**config.mk**
```make
export PLATFORM = ihp-sg13g2
export DESIGN_NAME = mirfak_div_unit
export DESIGN_NICKNAME = d
export VERILOG_FILES = /design/src/rtl/mirfak_div_unit.sv
export SDC_FILE = /design/constraint.sdc
export NUM_CORES = 1
export LEC_CHECK = 0
export BUFFER_PORTS_ARGS = -buffer_cell sg13g2_buf_2
export CORE_AREA = 24 24 277 280
export DETAILED_ROUTE_END_ITERATION = 12
export DIE_AREA = 0 0 301 304
export SLEW_MARGIN = 20
export SYNTH_ARGS = -nofsm -noshare
export SYNTH_HDL_FRONTEND = slang
export SYNTH_SLANG_ARGS = --single-unit
```
**constraint.sdc**
```tcl
create_clock -name clk_i -period 3.6 [get_ports clk_i]
set_input_delay 0.36 -clock clk_i [delete_from_list [all_inputs] [get_ports clk_i]]
set_output_delay 0.36 -clock clk_i [all_outputs]
set_load 0.1 [all_outputs]
```
**src/rtl/mirfak_div_unit.sv**
```systemverilog
// Iterative radix-2 restoring divider for RV32M DIV/DIVU/REM/REMU in the EX stage.
// Optional macro MIRFAK_DIV_EARLY_OUT_EN: divide-by-zero and signed MIN/-1 finish without iterating.
module mirfak_div_unit #(
  parameter int WIDTH = 32
) (
  input  logic             clk_i,
  input  logic             rst_ni,
  input  logic             div_valid_i,
  input  logic [1:0]       div_op_i,
  input  logic [WIDTH-1:0] dividend_i,
  input  logic [WIDTH-1:0] divisor_i,
  input  logic             exwb_enable_i,
  input  logic             kill_i,
  output logic             ex_busy_o,
  output logic [WIDTH-1:0] result_o,
  output logic             result_valid_o,
  output logic [1:0]       dbg_state_o
);

  // Handshake: an op is accepted in IDLE when div_valid_i is high and kill_i is low;
  // result_valid_o stays high in DONE until exwb_enable_i (or a dropped div_valid_i) releases it.

  localparam int CW = $clog2(WIDTH);
  localparam logic [WIDTH-1:0] MIN_VAL = {1'b1, {(WIDTH-1){1'b0}}};

  typedef enum logic [1:0] {
    IDLE = 2'd0,
    CALC = 2'd1,
    DONE = 2'd2
  } state_e;

  state_e           state_q, state_d;
  logic [CW-1:0]    count_q;
  logic [WIDTH-1:0] q_q, r_q, b_q, result_q;
  logic             negq_q, negr_q, is_rem_q;
  logic             busy, start, last;

  logic             op_signed, a_neg, b_neg, negq_new;
  logic [WIDTH-1:0] a_abs, b_abs;
  logic [WIDTH:0]   r_shift;
  logic             take;
  logic [WIDTH-1:0] r_next, q_next, quo_fix, rem_fix, res_next;
  logic             early_hit;
  logic [WIDTH-1:0] early_res;

  assign op_signed = ~div_op_i[0];
  assign a_neg     = op_signed & dividend_i[WIDTH-1];
  assign b_neg     = op_signed & divisor_i[WIDTH-1];
  assign a_abs     = a_neg ? -dividend_i : dividend_i;
  assign b_abs     = b_neg ? -divisor_i : divisor_i;
  // A zero divisor keeps the all-ones quotient regardless of the dividend sign.
  assign negq_new  = (a_neg ^ b_neg) & (|divisor_i);

  assign r_shift  = {r_q, q_q[WIDTH-1]};
  assign take     = (r_shift >= {1'b0, b_q});
  assign r_next   = take ? (r_shift[WIDTH-1:0] - b_q) : r_shift[WIDTH-1:0];
  assign q_next   = {q_q[WIDTH-2:0], take};
  assign quo_fix  = negq_q ? -q_next : q_next;
  assign rem_fix  = negr_q ? -r_next : r_next;
  assign res_next = is_rem_q ? rem_fix : quo_fix;
  assign last     = (count_q == CW'(WIDTH - 1));

`ifdef MIRFAK_DIV_EARLY_OUT_EN
  logic div_zero, div_ovf;
  assign div_zero  = (divisor_i == '0);
  assign div_ovf   = op_signed & (dividend_i == MIN_VAL) & (&divisor_i);
  assign early_hit = div_zero | div_ovf;
  assign early_res = div_zero ? (div_op_i[1] ? dividend_i : '1)
                              : (div_op_i[1] ? '0 : MIN_VAL);
`else
  assign early_hit = 1'b0;
  assign early_res = '0;
`endif

  always_comb begin
    state_d = state_q;
    busy    = 1'b0;
    case (state_q)
      IDLE: begin
        busy = div_valid_i & ~kill_i;
        if (busy) state_d = early_hit ? DONE : CALC;
      end
      CALC: begin
        busy = ~kill_i;
        if (kill_i)    state_d = IDLE;
        else if (last) state_d = DONE;
      end
      DONE: begin
        if (kill_i | exwb_enable_i | ~div_valid_i) state_d = IDLE;
      end
      default: state_d = IDLE;
    endcase
  end

  assign start          = (state_q == IDLE) & div_valid_i & ~kill_i;
  // Busy is gated by reset so an asserted reset silences the stall request at once.
  assign ex_busy_o      = busy & rst_ni;
  assign result_o       = result_q;
  assign result_valid_o = (state_q == DONE) & ~kill_i;
  assign dbg_state_o    = state_q;

  always_ff @(posedge clk_i or negedge rst_ni) begin
    if (!rst_ni) begin
      state_q  <= IDLE;
      count_q  <= '0;
      q_q      <= '0;
      r_q      <= '0;
      b_q      <= '0;
      result_q <= '0;
      negq_q   <= 1'b0;
      negr_q   <= 1'b0;
      is_rem_q <= 1'b0;
    end else begin
      state_q <= state_d;
      case (state_q)
        IDLE: begin
          if (start) begin
            q_q      <= a_abs;
            b_q      <= b_abs;
            r_q      <= '0;
            count_q  <= '0;
            negq_q   <= negq_new;
            negr_q   <= a_neg;
            is_rem_q <= div_op_i[1];
            if (early_hit) result_q <= early_res;
          end
        end
        CALC: begin
          if (!kill_i) begin
            q_q     <= q_next;
            r_q     <= r_next;
            count_q <= count_q + 1'b1;
            if (last) result_q <= res_next;
          end
        end
        default: ;
      endcase
    end
  end

endmodule

```
==> impl_metrics.py <==
metrics = {
    "worst_setup_path": {
        "arrival_ns": 3.61,
        "critPathMaxFanout": 7,
        "regToRegEndpoint": "result_o[31]",
        "crit_slowest_cell": "a21o_1",
        "reg2reg_depth": 18,
        "critPathMaxStageDelay_ns": 0.31,
        "cp-start-kind": "flop",
        "r2r_start": "b_q[0]",
        "worstSetupEndpointType": "flop",
        "r2r_setup_slack_ns": 0.23,
        "path_cells": "nand2b_1 -> a221oi_1 -> a21o_1 -> nor4_2 -> buf_2 -> o21ai_1 -> a21o_1 -> a221oi_1 -> a21o_1 -> a221oi_1 -> and4_1 -> nand4_1 -> buf_2 -> nor3_2 -> and2_1 -> nand3_1 -> mux2_1 -> a22oi_1",
        "crit_type": "flop to flop",
        "required_ns": 3.84,
    },
    "pwr": {
        "p_per_area_nw_per_um2": 346,
        "p_leak_nw": 2620,
        "swShare_pct": 36.5,
        "p_clk_share_pct": 23.2,
        "combPwrFrac_pct": 42.2,
        "seq_power_share_pct": 34.6,
        "p_switching_w": 0.00301,
        "ir_drop_v": 0.00595,
        "p_int_w": 0.00522,
    },
    "yosys": {
        "synth.most_common_cell": "o21ai_1",
        "ys_seq_elements": 138,
        "syn_area_um2": 22200,
        "synth_top_cell_by_area": "dfrbpq_1",
        "netlist_instances": 1728,
        "synth_ff_type": "dfrbpq_1",
        "synth.avg_cell_area_um2": 12.9,
        "yosysWarnings": 1,
        "synth.area.top_cells": "dfrbpq_1, o21ai_1, nand2_1",
        "synth.top_cell.area_share_pct": 30.4,
        "syn_nets": 1799,
        "synth_cell_types": 35,
        "netlist_top_cells_count": "o21ai_1, nand2_1, buf_1",
        "seq_area_frac_synth_pct": 30.4,
    },
    "timing": {
        "tns_ns": 0,
        "worst_slew_pin_slew_ns": 0.533,
        "max-slew-margin-rel_pct": 78.8,
        "fin_crit_sh_pct": 93.6,
        "finalCriticalPeriod_ns": 3.37,
        "report.final.slew_viol_count": 0,
        "drv_fanout": 1,
        "setup_slack_ns": 0.231,
        "finClkSkew_ns": 0.00986,
        "clock.fmax_ghz": 0.297,
        "hold_violations": 0,
        "setup_viol": 0,
    },
    "drt": {
        "vias_per_cell": 6.44,
        "drt-metal2-wl_um": 26100,
        "drc": 0,
        "ant_nets": 0,
        "routed_wl_um": 49300,
        "num_vias": 11700,
        "dr_wl_metal4_um": 1950,
        "metal3_length_um": 21200,
        "wl_per_cell_um": 27.1,
        "drt-initial-drc-count": 677,
        "drt_pass1_iterations": 4,
    },
    "cells_and_area": {
        "num_antenna_cells": 0,
        "finalNonFillerCells": 1820,
        "layout-drive-gt1-share_pct": 10.1,
        "fin_nets": 1883,
        "finish.utilization_pct": 37.2,
        "area_delta_synth_final_pct": 7.18,
        "nFillCells": 4198,
    },
    "worst_hold_path": {
        "hold_end": "is_rem_q",
        "whs_path_depth": 2,
        "hold_path.class": "primary input to flop",
        "min_from": "div_op_i[1]",
    },
    "global_routing": {
        "grt_overflow": 0,
        "grt_pass1_wl_um": 76600,
        "grtUsageTotal_pct": 7.03,
        "antenna_found_initial": 0,
        "grt_start_max_net_pins": 17,
        "grt_pass1_vias": 11500,
    },
    "clock_tree": {
        "insertion_delay_ns": 0.38,
        "root_buffer": "buf_8",
        "cts_hold_buf": 0,
        "htreeDepth": 5,
        "clk_pin_slew_worst_paths_ns": 0.03,
        "cts_tree": "built",
        "clockBufferDepth": 3,
        "clock-sinks": 138,
        "cts_buffers": 49,
    },
    "placed_design": {
        "portBuffers": 106,
        "dp_slack_ns": 0.112,
        "place_congestion": 0.511,
        "dp_hpwl_um": 40800,
        "dpl.cell_count": 1753,
    },
    "floorplanning": {
        "rows": 67,
        "nWellTaps": 0,
        "die_y_um": 304,
        "io_pins": 107,
        "die_area_um2": 91500,
        "die_w_um": 301,
        "core_area_um2": 64100,
        "start_util_pct": 34.7,
    },
    "flow_run": {
        "max_cap_violations": 0,
    },
    "outcome": {
        "status": "finished with violations",
        "violations": "fanout limit",
    },
}
==> layer usage <==
layer	track usage, %	part of all wire [%]
Metal2	17.5	53
Metal5	0	0.091
Metal3	11.1	43
Metal4	0.125	4.0
==> cell usage in the layout, fill, tap and decap left out, types with 73 or more instances in the layout <==
cell and n:
dfrbpq_1 138, nor2_1 124, buf_1 143, a21oi_1 81, xor2_1 73, xnor2_1 102, nand2_1 240, buf_2 109
o21ai_1 245, inv_1 79
==> worst max-delay path by stage <==
stage / from / to / slack, ns / cells past startpoint
2_1_floorplan: q_q[31] / result_o[31] / 0.65 / 24
3_5_place_dp: r_q[1] / result_o[31] / 0.11 / 17
5_1_grt: b_q[0] / result_o[31] / -0.01 / 20
3_3_place_gp: divisor_i[1] / negq_q / 0.16 / 17
6_report: b_q[0] / result_o[31] / 0.23 / 18
4_1_cts: r_q[1] / result_o[31] / 0.09 / 17
==> per-stage QoR <==
step                power [W]  area (µm²)  hold WS [ns]
floorplan             0.00565       22200         0.270
global placement      0.00620       22200         0.275
detailed placement    0.00627       22200         0.277
CTS                   0.00819       23700         0.145
global route          0.00873       23800         0.144
finish                0.00823       23800         0.181
==> state kept, by name (all words and copies together), names as in the netlist <==
| name | flops |
|---|---|
| b_q | 32 |
| count_q | 5 |
| dbg_state_o | 2 |
| is_rem_q | 1 |
| negq_q | 1 |
| negr_q | 1 |
| q_q | 32 |
| r_q | 32 |
| result_o | 32 |
==> area by class of cell <==
| cell class | count | area [µm²] | area share (%) |
|---|---|---|---|
| clock buffers | 49 | 1500 | 6.32 |
| multi-input cells | 1300 | 13100 | 54.9 |
| inverters | 70 | 383 | 1.61 |
| clock inverters | 10 | 54.4 | 0.229 |
| flip-flops and latches | 138 | 6760 | 28.4 |
| repair buffers | 253 | 2040 | 8.57 |
==> worst max-delay path: cells and delay by family, from the launching register on <==
kind	cells	cell delay [ns]
buf+inv	2	0.23
flops	1	0.25
simple gates	7	1.03
mux	1	0.15
compound gates	8	1.58
==> power by group through the flow <==
stage | Clock [W] | Combinational [W] | Sequential (W)
after floorplan | 0 | 0.00308 | 0.00258
after global placement | 0 | 0.00335 | 0.00285
after detailed placement | 0 | 0.00341 | 0.00286
final | 0.00191 | 0.00348 | 0.00285
after CTS | 0.00191 | 0.00343 | 0.00285
after global routing | 0.00200 | 0.00384 | 0.00289
==> kinds of logic after synthesis <==
| group | Yosys count | synth area share, % |
|---|---|---|
| buf+inv | 290 | 10.8 |
| compound gates | 395 | 17.4 |
| mux | 15 | 1.23 |
| flops | 138 | 30.4 |
| xor+xnor | 175 | 11.4 |
| simple gates | 715 | 28.7 |
==> repair_timing <==
| item | in CTS | in global routing |
|---|---|---|
| setup buffers | 0 | 8 |
| resized for setup | 0 | 2 |
| endpoints found under the setup margin | 0 | 7 |
No activity file was read; power rests on OpenSTA's default activity.
